### src/rtl/addsub_pkg.sv
// Shared types and helpers for the nibble-serial add/sub unit.
// Provides slice width, FSM state type and saturation constants.
package addsub_pkg;

    localparam int NIB_W = 4;

    typedef enum logic [1:0] {
        IDLE = 2'd0,
        RUN  = 2'd1,
        DONE = 2'd2
    } state_t;

    // Signed extreme for a w-bit word: 0x80..0 when neg, else 0x7F..F.
    function automatic logic [63:0] sat_value(input int unsigned w,
                                              input logic neg);
        logic [63:0] msb;
        msb = 64'd1 << (w - 1);
        return neg ? msb : (msb - 64'd1);
    endfunction

endpackage

### src/rtl/nibble_addsub_slice.sv
// Combinational 4-bit add/sub slice built from four full-adder cells.
// Exposes carries out of bits 3 and 2 for carry chaining and overflow.
module nibble_addsub_slice
    import addsub_pkg::*;
(
    input  logic [NIB_W-1:0] x,
    input  logic [NIB_W-1:0] y,
    input  logic             op,
    input  logic             cin,
    output logic [NIB_W-1:0] s,
    output logic             c3,
    output logic             c2
);

    logic [NIB_W-1:0] y_eff;
    logic [NIB_W:0]   c;

    assign y_eff = y ^ {NIB_W{op}};
    assign c[0]  = cin;

    for (genvar i = 0; i < NIB_W; i++) begin : g_fa
        assign s[i]   = x[i] ^ y_eff[i] ^ c[i];
        assign c[i+1] = (x[i] & y_eff[i]) | (c[i] & (x[i] ^ y_eff[i]));
    end

    assign c3 = c[NIB_W];
    assign c2 = c[NIB_W-1];

endmodule

### src/rtl/nibble_serial_addsub.sv
// Multi-cycle W-bit add/sub using one 4-bit slice, one nibble per clock.
// Define ADDSUB_SAT_EN to saturate the result on signed overflow.
module nibble_serial_addsub
    import addsub_pkg::*;
#(
    parameter int NIBBLES = 4
) (
    input  logic                     clk,
    input  logic                     rst,
    input  logic                     in_valid,
    output logic                     in_ready,
    input  logic [4*NIBBLES-1:0]     a,
    input  logic [4*NIBBLES-1:0]     b,
    input  logic                     op,
    output logic                     out_valid,
    input  logic                     out_ready,
    output logic [4*NIBBLES-1:0]     result,
    output logic                     carry_out,
    output logic                     overflow
);

    localparam int W     = NIB_W * NIBBLES;
    localparam int CNT_W = (NIBBLES > 1) ? $clog2(NIBBLES) : 1;
    localparam logic [CNT_W-1:0] LAST = CNT_W'(NIBBLES - 1);

    state_t           state_q;
    state_t           state_d;
    logic [CNT_W-1:0] cnt_q;
    logic             carry_q;
    logic [W-1:0]     a_q;
    logic [W-1:0]     b_q;
    logic             op_q;
    logic [W-1:0]     result_q;
    logic             carry_out_q;
    logic             overflow_q;

    logic             accept;
    logic             last;
    logic [CNT_W+1:0] idx;
    logic [NIB_W-1:0] sum;
    logic             c3;
    logic             c2;

    assign in_ready  = (state_q == IDLE) && !rst;
    assign accept    = in_valid && in_ready;
    assign out_valid = (state_q == DONE);
    assign result    = result_q;
    assign carry_out = carry_out_q;
    assign overflow  = overflow_q;

    assign last = (cnt_q == LAST);
    assign idx  = {cnt_q, 2'b00};

    nibble_addsub_slice u_slice (
        .x   (a_q[idx +: NIB_W]),
        .y   (b_q[idx +: NIB_W]),
        .op  (op_q),
        .cin (carry_q),
        .s   (sum),
        .c3  (c3),
        .c2  (c2)
    );

    always_ff @(posedge clk) begin
        if (rst) begin
            state_q <= IDLE;
        end else begin
            state_q <= state_d;
        end
    end

    always_comb begin
        state_d = state_q;
        unique case (state_q)
            IDLE: if (accept) state_d = RUN;
            RUN:  if (last) state_d = DONE;
            DONE: if (out_ready) state_d = IDLE;
            default: state_d = IDLE;
        endcase
    end

`ifdef ADDSUB_SAT_EN
    localparam logic [W-1:0] SAT_POS = W'(sat_value(W, 1'b0));
    localparam logic [W-1:0] SAT_NEG = W'(sat_value(W, 1'b1));
`endif

    always_ff @(posedge clk) begin
        if (rst) begin
            cnt_q       <= '0;
            carry_q     <= 1'b0;
            a_q         <= '0;
            b_q         <= '0;
            op_q        <= 1'b0;
            result_q    <= '0;
            carry_out_q <= 1'b0;
            overflow_q  <= 1'b0;
        end else begin
            unique case (state_q)
                IDLE: begin
                    if (accept) begin
                        a_q     <= a;
                        b_q     <= b;
                        op_q    <= op;
                        carry_q <= op;
                        cnt_q   <= '0;
                    end
                end
                RUN: begin
                    result_q[idx +: NIB_W] <= sum;
                    carry_q <= c3;
                    cnt_q   <= cnt_q + 1'b1;
                    if (last) begin
                        carry_out_q <= c3;
                        overflow_q  <= c3 ^ c2;
`ifdef ADDSUB_SAT_EN
                        // Sign of the true result equals the sign of a.
                        if (c3 ^ c2) begin
                            result_q <= a_q[W-1] ? SAT_NEG : SAT_POS;
                        end
`endif
                    end
                end
                default: ;
            endcase
        end
    end

endmodule
### config.mk
export PLATFORM = ihp-sg13g2
export DESIGN_NAME = nibble_serial_addsub
export DESIGN_NICKNAME = d
export VERILOG_FILES = /design/src/rtl/addsub_pkg.sv /design/src/rtl/nibble_addsub_slice.sv /design/src/rtl/nibble_serial_addsub.sv
export SDC_FILE = /design/constraint.sdc
export NUM_CORES = 1
export LEC_CHECK = 0
export BUFFER_PORTS_ARGS = -buffer_cell sg13g2_buf_2
export CAP_MARGIN = 20
export CORE_MARGIN = 20
export CORE_UTILIZATION = 57
export CTS_CLUSTER_SIZE = 6
export DETAILED_ROUTE_END_ITERATION = 12
export PLACE_DENSITY_LB_ADDON = 0.08
export SKIP_CTS_REPAIR_TIMING = 1
export SLEW_MARGIN = 20
export SYNTH_ARGS = -nofsm -noshare
export SYNTH_HDL_FRONTEND = slang
export SYNTH_HIERARCHICAL = 1
export SYNTH_SLANG_ARGS = --single-unit
### constraint.sdc
create_clock -name clk -period 2.8 [get_ports clk]
set_input_delay 0.42 -clock clk [delete_from_list [all_inputs] [get_ports clk]]
set_output_delay 0.42 -clock clk [all_outputs]
set_load 0.03 [all_outputs]
==> results of run 1 <==
==> cell type report <==
| cell class | instances | area [um^2] | share of cell area |
|---|---|---|---|
| clock buffer | 9 | 131 | 0.0199 |
| tie | 56 | 406 | 0.0618 |
| timing repair buffer | 82 | 697 | 0.106 |
| inverter | 8 | 43.5 | 0.00662 |
| multi-input combinational | 206 | 2560 | 0.389 |
| sequential | 56 | 2740 | 0.417 |
==> power breakdown <==
| part | internal, mW | total, mW | switching [mW] |
|---|---|---|---|
| registers | 1.14 | 1.15 | 0.0196 |
| logic | 0.112 | 0.241 | 0.128 |
| clock network | 0.119 | 0.282 | 0.164 |
| total | 1.37 | 1.68 | 0.311 |
==> cells in the final DEF, fill, tap and decap left out, types with 8 or more instances in the layout <==
cell      instances
inv_1             8
mux4_1            8
a21oi_1          26
buf_1            26
nor2b_1          39
dfrbpq_1         56
mux2_1           35
buf_4             9
xnor2_1          10
buf_2            56
nand4_1          11
nand3_1           9
tiehi            56
o21ai_1          25
==> kinds of logic after synthesis <==
| kind of cell | count (synthesis) |
|---|---|
| DFF | 56 |
| xor gates and xnor gates | 13 |
| other | 1 |
| muxes | 43 |
| AOI/OAI and AO/OA | 59 |
| and+or+nand+nor | 91 |
| buffers and inverters | 30 |
==> layer usage <==
layer	global-route usage	wire (um)	part of all wire	vias to the layer above
Metal1	-	-	-	1280
Metal3	0.109	4210	0.42	88
Metal2	0.188	5450	0.54	1063
Metal5	0	0	0	-
Metal4	0.000481	412	0.041	0
==> worst max-delay path, cell delays in order (launching register included) <==
cell	delay (ns)
dfrbpq_1	0.31
buf_1	0.24
mux4_1	0.35
nand3_1	0.07
a22oi_1	0.14
nor3_2	0.23
o21ai_1	0.09
a221oi_1	0.26
xor2_1	0.17
nand4_1	0.13
a21oi_1	0.10
==> synthesized netlist by cell type (7+ instances only) <==
cell type  instances  area, um^2
dfrbpq_1          56        2740
inv_1              8        43.5
mux2_1            35         635
o21ai_1           25         227
xnor2_1           10         145
nor2_1             7        50.8
nand3_1            9        81.6
a21oi_1           26         236
nand4_1           11         120
buf_1             14         102
mux4_1             8         305
nor2b_1           39         354
==> worst paths after layout <==
kind / from / end / slack (ns) / depth (start not counted)
max reg2reg: cnt_q[0] / overflow / 0.57 / 10
min: result[0] / result[0] / 0.31 / 2
max: cnt_q[0] / overflow / 0.57 / 10
min reg2reg: result[0] / result[0] / 0.31 / 2
==> flip-flops by register name, summed over array words and instances (netlist names) <==
name / flops
b_q: 16
carry_out: 1
carry_q: 1
result: 16
a_q: 16
op_q: 1
cnt_q: 2
state_q: 2
overflow: 1
==> through the flow <==
step	util	instances	hold WS [ns]
3_3_place_gp	0.690	408	0.298
5_1_grt	0.704	417	0.336
2_1_floorplan	-	348	0.362
3_5_place_dp	0.690	408	0.302
4_1_cts	0.704	417	0.317
6_report	0.704	417	0.313
==> impl_metrics.py, run 1 <==
metrics = {
    "sta": {
        "rsz0062_at_grt": "false",
        "tns_ns": 0,
        "fin_crit_ns": 2.23,
        "fin_skew_ns": 0.00661,
        "hold_violations": 0,
        "tightest_slew_ns": 0.313,
        "post-route-period-util": 0.796,
        "drv_slew": 0,
        "drv_fanout": 0,
        "max_freq_mhz": 449,
        "setup_viol": 0,
        "max-slew-margin-rel": 0.875,
        "fin_ws_ns": 0.572,
    },
    "die": {
        "ios": 57,
        "taps": 0,
        "die_width_um": 139,
        "start_util": 0.599,
        "rows": 25,
        "core_area_um2": 9340,
        "die_area_um2": 19400,
        "die_height_um": 139,
    },
    "drt": {
        "routed-via-count": 2431,
        "routed_wl_um": 10100,
        "drt_iter0_drc": 148,
        "first_pass_iters": 4,
        "route.detailed.drc": 0,
        "wl_per_cell_um": 24.2,
        "viasPerCell": 5.83,
        "drtAntennaViolNets": 0,
    },
    "worst_setup_path": {
        "start_kind": "flip-flop",
        "critPathArrivalTime_ns": 2.33,
        "crit_fanout": 6,
        "path_class": "reg -> reg",
        "critPathRequiredTime_ns": 2.91,
        "critPathCaptureType": "flip-flop",
    },
    "synth": {
        "yosys.area_share.xor_xnor": 0.0337,
        "ys.flop_type": "dfrbpq_1",
        "ys_warn_count": 4,
        "yosysUniqueCellTypes": 30,
        "synth_compound_area_frac": 0.101,
        "synth_area_um2": 5600,
        "muxShareOfSynthArea": 0.168,
        "synth_comb_area_leader": "multiplexers",
        "synth-seq-cells": 56,
        "synth-simple-area-share": 0.155,
        "yosysSeqAreaShare": 0.490,
        "postSynthCellCount": 293,
        "syn-mean-instance-area_um2": 19.1,
    },
    "power_and_ir_drop": {
        "ir_drop_mv": 3.06,
        "p_leak_nw": 203,
        "total_power_mw": 1.68,
        "power_density_nw_per_um2": 255,
    },
    "grt": {
        "grt_pass1_vias": 2469,
        "grt.total_usage": 0.0717,
        "grt_overflow": 0,
        "antenna_found_initial": 0,
        "grt_start_max_net_pins": 9,
        "grt_pass1_wl_um": 15600,
    },
    "run": {
        "maxCapViolCount": 0,
    },
    "cells_and_area": {
        "n_antenna_cell": 0,
        "fillCellCount": 451,
        "num-nets-final": 456,
        "area_growth_pct": 17.5,
        "drive_gt1_frac": 0.168,
        "design_area_um2": 6580,
    },
    "clock_network": {
        "clk_latency_ns": 0.24,
        "cts-htree-levels": 3,
        "cts-root-buf": "buf_4",
        "clock-sinks": 56,
        "cts_buffers": 9,
        "clkTransAtPathRegs_ns": 0.05,
        "tritoncts": "built",
        "cts_buffer_depth": 2,
    },
    "place": {
        "dp_hpwl_um": 8120,
        "post-place-ws_ns": 0.627,
        "gp_congestion": 0.511,
        "dpl_cell_area_um2": 6450,
        "portBuffers": 56,
    },
    "status": {
        "status": "finished clean",
    },
    "hold_path": {
        "min_path_type": "reg -> reg",
    },
}
Note: power is estimated with default switching activity, not from simulation.
==> inputs of run 2 (changes only) <==
==> constraint.sdc (replaced) <==
create_clock -name clk -period 2.1 [get_ports clk]
set_input_delay 0.315 -clock clk [delete_from_list [all_inputs] [get_ports clk]]
set_output_delay 0.315 -clock clk [all_outputs]
set_load 0.03 [all_outputs]
==> run 2 against run 1 <==
Against the previous run: sequential share of layout area decreased by 0.27 points; worst setup slack got worse by 0.45 ns; die area stayed put; final cell count grew 1.2%; critical path depth is the same; clock-buffer cell count unchanged; via count shrank 1.4%; critical endpoint unchanged; largest cell class unchanged; largest power group unchanged.
==> impl_metrics.py, run 2 (synthesis gave the netlist of run 1 again) <==
metrics = {
    "clock_network": {
        "cts_buffer_depth": 2,
        "clock-sinks": 56,
        "clkTransAtPathRegs_ns": 0.05,
        "tritoncts": "built",
        "cts_buffers": 9,
        "cts-root-buf": "buf_4",
        "cts-htree-levels": 3,
        "clk_latency_ns": 0.24,
    },
    "die": {
        "die_height_um": 139,
        "ios": 57,
        "core_area_um2": 9340,
        "die_area_um2": 19400,
        "taps": 0,
        "die_width_um": 139,
        "rows": 25,
        "start_util": 0.599,
    },
    "grt": {
        "grt_overflow": 0,
        "grt_start_max_net_pins": 9,
        "grt_pass1_wl_um": 16200,
        "grt_pass1_vias": 2465,
        "grt.total_usage": 0.0754,
        "antenna_found_initial": 0,
    },
    "drt": {
        "drtAntennaViolNets": 0,
        "routed_wl_um": 10300,
        "route.detailed.drc": 0,
        "first_pass_iters": 4,
        "routed-via-count": 2398,
        "wl_per_cell_um": 24.5,
        "viasPerCell": 5.68,
        "drt_iter0_drc": 127,
    },
    "power_and_ir_drop": {
        "total_power_mw": 2.24,
        "ir_drop_mv": 2.36,
        "p_leak_nw": 201,
        "power_density_nw_per_um2": 338,
    },
    "sta": {
        "fin_ws_ns": 0.124,
        "fin_skew_ns": 0.00730,
        "post-route-period-util": 0.941,
        "tightest_slew_ns": 0.269,
        "max_freq_mhz": 506,
        "rsz0062_at_grt": "true",
        "max-slew-margin-rel": 0.893,
        "drv_fanout": 0,
        "hold_violations": 0,
        "drv_slew": 0,
        "fin_crit_ns": 1.98,
        "setup_viol": 0,
    },
    "status": {
        "status": "finished clean",
    },
    "worst_setup_path": {
        "critPathCaptureType": "flip-flop",
        "crit_fanout": 7,
        "critPathArrivalTime_ns": 2.09,
        "path_class": "reg -> reg",
        "start_kind": "flip-flop",
        "critPathRequiredTime_ns": 2.21,
    },
    "run": {
        "maxCapViolCount": 0,
    },
    "cells_and_area": {
        "final_cell_mix": "57 x buf_2, 56 x tiehi, 55 x dfrbpq_1, 39 x nor2b_1, 35 x mux2_1",
        "fillCellCount": 457,
        "area_growth_pct": 18.3,
        "n_antenna_cell": 0,
        "fin_cells": 422,
        "drive_gt1_frac": 0.173,
        "fin_util": 0.709,
        "num-nets-final": 461,
        "layout_commonest_cell": "buf_2",
        "design_area_um2": 6630,
    },
    "place": {
        "gp_congestion": 0.505,
        "portBuffers": 56,
        "dp_hpwl_um": 8330,
        "place_inst": 410,
        "dpl_cell_area_um2": 6460,
        "post-place-ws_ns": 0.137,
    },
    "hold_path": {
        "min_path_type": "in -> reg",
    },
}
## run 2: area by class of cell
class                      instances  area [um^2]  share of cell area
clock buffer                       9          131              0.0197
tie                               56          406              0.0613
sequential                        56         2750               0.414
multi-input combinational        206         2570               0.387
timing repair buffer              87          735               0.111
inverter                           8         43.5             0.00657
## run 2: through the flow
step | hold slack, ns | TNS [ns]
2_1_floorplan | 0.362 | 0
3_3_place_gp | 0.297 | 0
3_5_place_dp | 0.299 | 0
4_1_cts | 0.208 | 0
5_1_grt | 0.195 | -0.00192
6_report | 0.221 | 0
## run 2: path summary, 6_finish.rpt
kind                   from         to  slack [ns]  cells after the start
hold / removal          rst  carry_out        0.22                      2
hold reg to reg   result[4]  result[4]        0.31                      2
setup / recovery   cnt_q[0]   overflow        0.12                     10
setup reg to reg   cnt_q[0]   overflow        0.12                     10
## run 2: power by group
part,switching (mW),internal (mW)
sequential,0.0273,1.51
combinational,0.172,0.153
clock,0.216,0.158
total,0.415,1.83
## run 2: layer usage
layer / share of wire / up-vias / wire, um / track usage
Metal5: 0 / - / 0 / 0
Metal4: 0.026 / 0 / 267 / 0.00241
Metal3: 0.41 / 34 / 4280 / 0.111
Metal2: 0.56 / 1069 / 5780 / 0.199
Metal1: - / 1295 / - / -
## run 2: worst max-delay path, stage by stage, from the launching register on
cell and delay, ns:
dfrbpq_1 0.26, buf_2 0.16, mux4_1 0.27, o21ai_1 0.09
and2_2 0.12, nor3_2 0.20, o21ai_1 0.09, a221oi_1 0.27
xor2_1 0.18, nand4_1 0.13, a21oi_1 0.09
==> inputs of run 3 (changes only) <==
--- a/config.mk
+++ b/config.mk
@@ -9,6 +9,7 @@
 export CAP_MARGIN = 20
 export CORE_MARGIN = 20
 export CORE_UTILIZATION = 57
+export CTS_CLUSTER_DIAMETER = 80
 export CTS_CLUSTER_SIZE = 6
 export DETAILED_ROUTE_END_ITERATION = 12
 export PLACE_DENSITY_LB_ADDON = 0.08
@@ -18,3 +19,4 @@
 export SYNTH_HDL_FRONTEND = slang
 export SYNTH_HIERARCHICAL = 1
 export SYNTH_SLANG_ARGS = --single-unit
+export TNS_END_PERCENT = 20
==> constraint.sdc (replaced) <==
create_clock -name clk -period 2.1 [get_ports clk]
set_input_delay 0.105 -clock clk [delete_from_list [all_inputs] [get_ports clk]]
set_output_delay 0.105 -clock clk [all_outputs]
set_load 0.03 [all_outputs]
==> run 3 against run 2 <==
Against the previous run: first-iteration DRC count decreased by 3.9%; largest cell class unchanged; combinational power shrank 2%; highest routed layer is now Metal5; sequential power about the same; register-to-register slack better by 0.03 ns.
==> impl_metrics.py, run 3 (synthesis gave the netlist of run 1 again) <==
metrics = {
    "sta": {
        "max-slew-margin-rel": 0.886,
        "drv_slew": 0,
        "tightest_slew_ns": 0.286,
        "max_freq_mhz": 514,
        "hold_violations": 0,
        "rsz0062_at_grt": "false",
        "fin_ws_ns": 0.156,
        "fin_skew_ns": 0.00860,
        "fin_crit_ns": 1.94,
        "setup_viol": 0,
        "post-route-period-util": 0.926,
        "drv_fanout": 0,
        "tns_ns": 0,
    },
    "clock_network": {
        "cts_buffer_depth": 2,
        "tritoncts": "built",
        "clkTransAtPathRegs_ns": 0.06,
        "cts-htree-levels": 3,
        "clock-sinks": 56,
        "cts-root-buf": "buf_4",
        "cts_buffers": 9,
        "clk_latency_ns": 0.24,
    },
    "worst_setup_path": {
        "path_class": "reg -> reg",
        "critPathRequiredTime_ns": 2.20,
        "start_kind": "flip-flop",
        "critPathCaptureType": "flip-flop",
        "ff2ff_setup_slack_ns": 0.16,
        "critPathArrivalTime_ns": 2.05,
        "crit_fanout": 6,
    },
    "die": {
        "ios": 57,
        "taps": 0,
        "die_height_um": 139,
        "die_width_um": 139,
        "rows": 25,
        "start_util": 0.599,
        "core_area_um2": 9340,
        "die_area_um2": 19400,
    },
    "grt": {
        "antenna_found_initial": 0,
        "grt_pass1_wl_um": 16100,
        "grt_start_max_net_pins": 9,
        "grt_overflow": 0,
        "grt_pass1_vias": 2546,
        "grt.total_usage": 0.0739,
    },
    "place": {
        "portBuffers": 56,
        "gp_congestion": 0.511,
        "dp_hpwl_um": 8170,
        "post-place-ws_ns": 0.0955,
    },
    "cells_and_area": {
        "area_growth_pct": 18.0,
        "final_cell_mix": "56 x tiehi, 56 x buf_2, 54 x dfrbpq_1, 39 x nor2b_1, 35 x mux2_1",
        "n_antenna_cell": 0,
        "num-nets-final": 459,
        "drive_gt1_frac": 0.171,
    },
    "drt": {
        "routed_wl_um": 10100,
        "drtAntennaViolNets": 0,
        "drt_iter0_drc": 122,
        "route.detailed.drc": 0,
        "routed-via-count": 2440,
        "first_pass_iters": 4,
        "wl_per_cell_um": 24.0,
        "viasPerCell": 5.81,
    },
    "status": {
        "status": "finished clean",
    },
    "power_and_ir_drop": {
        "total_power_mw": 2.24,
        "p_sw_uw": 411,
        "combPwrFrac": 0.143,
        "swShare": 0.184,
        "clockPowerShare": 0.167,
        "p_leak_nw": 201,
        "power.internal_mw": 1.82,
        "power_density_nw_per_um2": 338,
        "pwr-share-seq": 0.691,
        "ir_drop_mv": 6.19,
    },
    "hold_path": {
        "min_path_type": "in -> reg",
    },
    "run": {
        "maxCapViolCount": 0,
    },
}
## run 3: cell count changes in the layout (fill, tap and decap cells not counted), sizes merged
| cell | change |
|---|---|
| buf | -2 |
## run 3: cell type report
type                    count  area (um^2)
clock buffers               9          131
fillers                   455         2740
inverters                   8         43.5
multi-input cells         206         2560
flip-flops and latches     56         2750
tie cells                  56          406
repair buffers             85          719
## run 3: per-layer routing
layer / vias to the layer above / GRT usage / routed length [um]
Metal1: 1287 / - / -
Metal2: 1077 / 0.196 / 5490
Metal3: 73 / 0.110 / 4200
Metal4: 3 / 0 / 351
Metal5: - / 0 / 48
## run 3: path summary, 6_finish.rpt
kind	from	endpoint	depth (start not counted)
setup / recovery	cnt_q[0]	overflow	11
hold reg to reg	result[2]	result[2]	2
hold / removal	a[2]	a_q[2]	2
setup reg to reg	cnt_q[0]	overflow	11
## run 3: through the flow
| stage | hold WS, ns | instance area [um^2] | std cells | util |
|---|---|---|---|---|
| 2_1_floorplan | 0.236 | 6000 | 348 | - |
| 3_3_place_gp | 0.296 | 6460 | 410 | 0.692 |
| 3_5_place_dp | 0.298 | 6460 | 410 | 0.692 |
| 4_1_cts | 0.0418 | 6590 | 419 | 0.706 |
| 5_1_grt | 0.0311 | 6600 | 420 | 0.707 |
| 6_report | 0.0559 | 6600 | 420 | 0.707 |
## run 3: power by group through the flow
stage / clock (mW) / sequential (mW) / combinational, mW
floorplan: 0 / 1.56 / 0.235
global placement: 0 / 1.56 / 0.308
detailed placement: 0 / 1.56 / 0.316
CTS: 0.384 / 1.54 / 0.316
global route: 0.410 / 1.55 / 0.349
finish: 0.373 / 1.54 / 0.319
## run 3: worst max-delay path, cell delays in order (launching register included)
cell	delay, ns
dfrbpq_2	0.26
buf_1	0.15
mux4_1	0.19
nand2b_1	0.08
nand3_1	0.06
a22oi_1	0.14
nor3_2	0.22
nand2_2	0.10
a221oi_1	0.22
xor2_1	0.16
nand4_1	0.13
a21oi_1	0.10
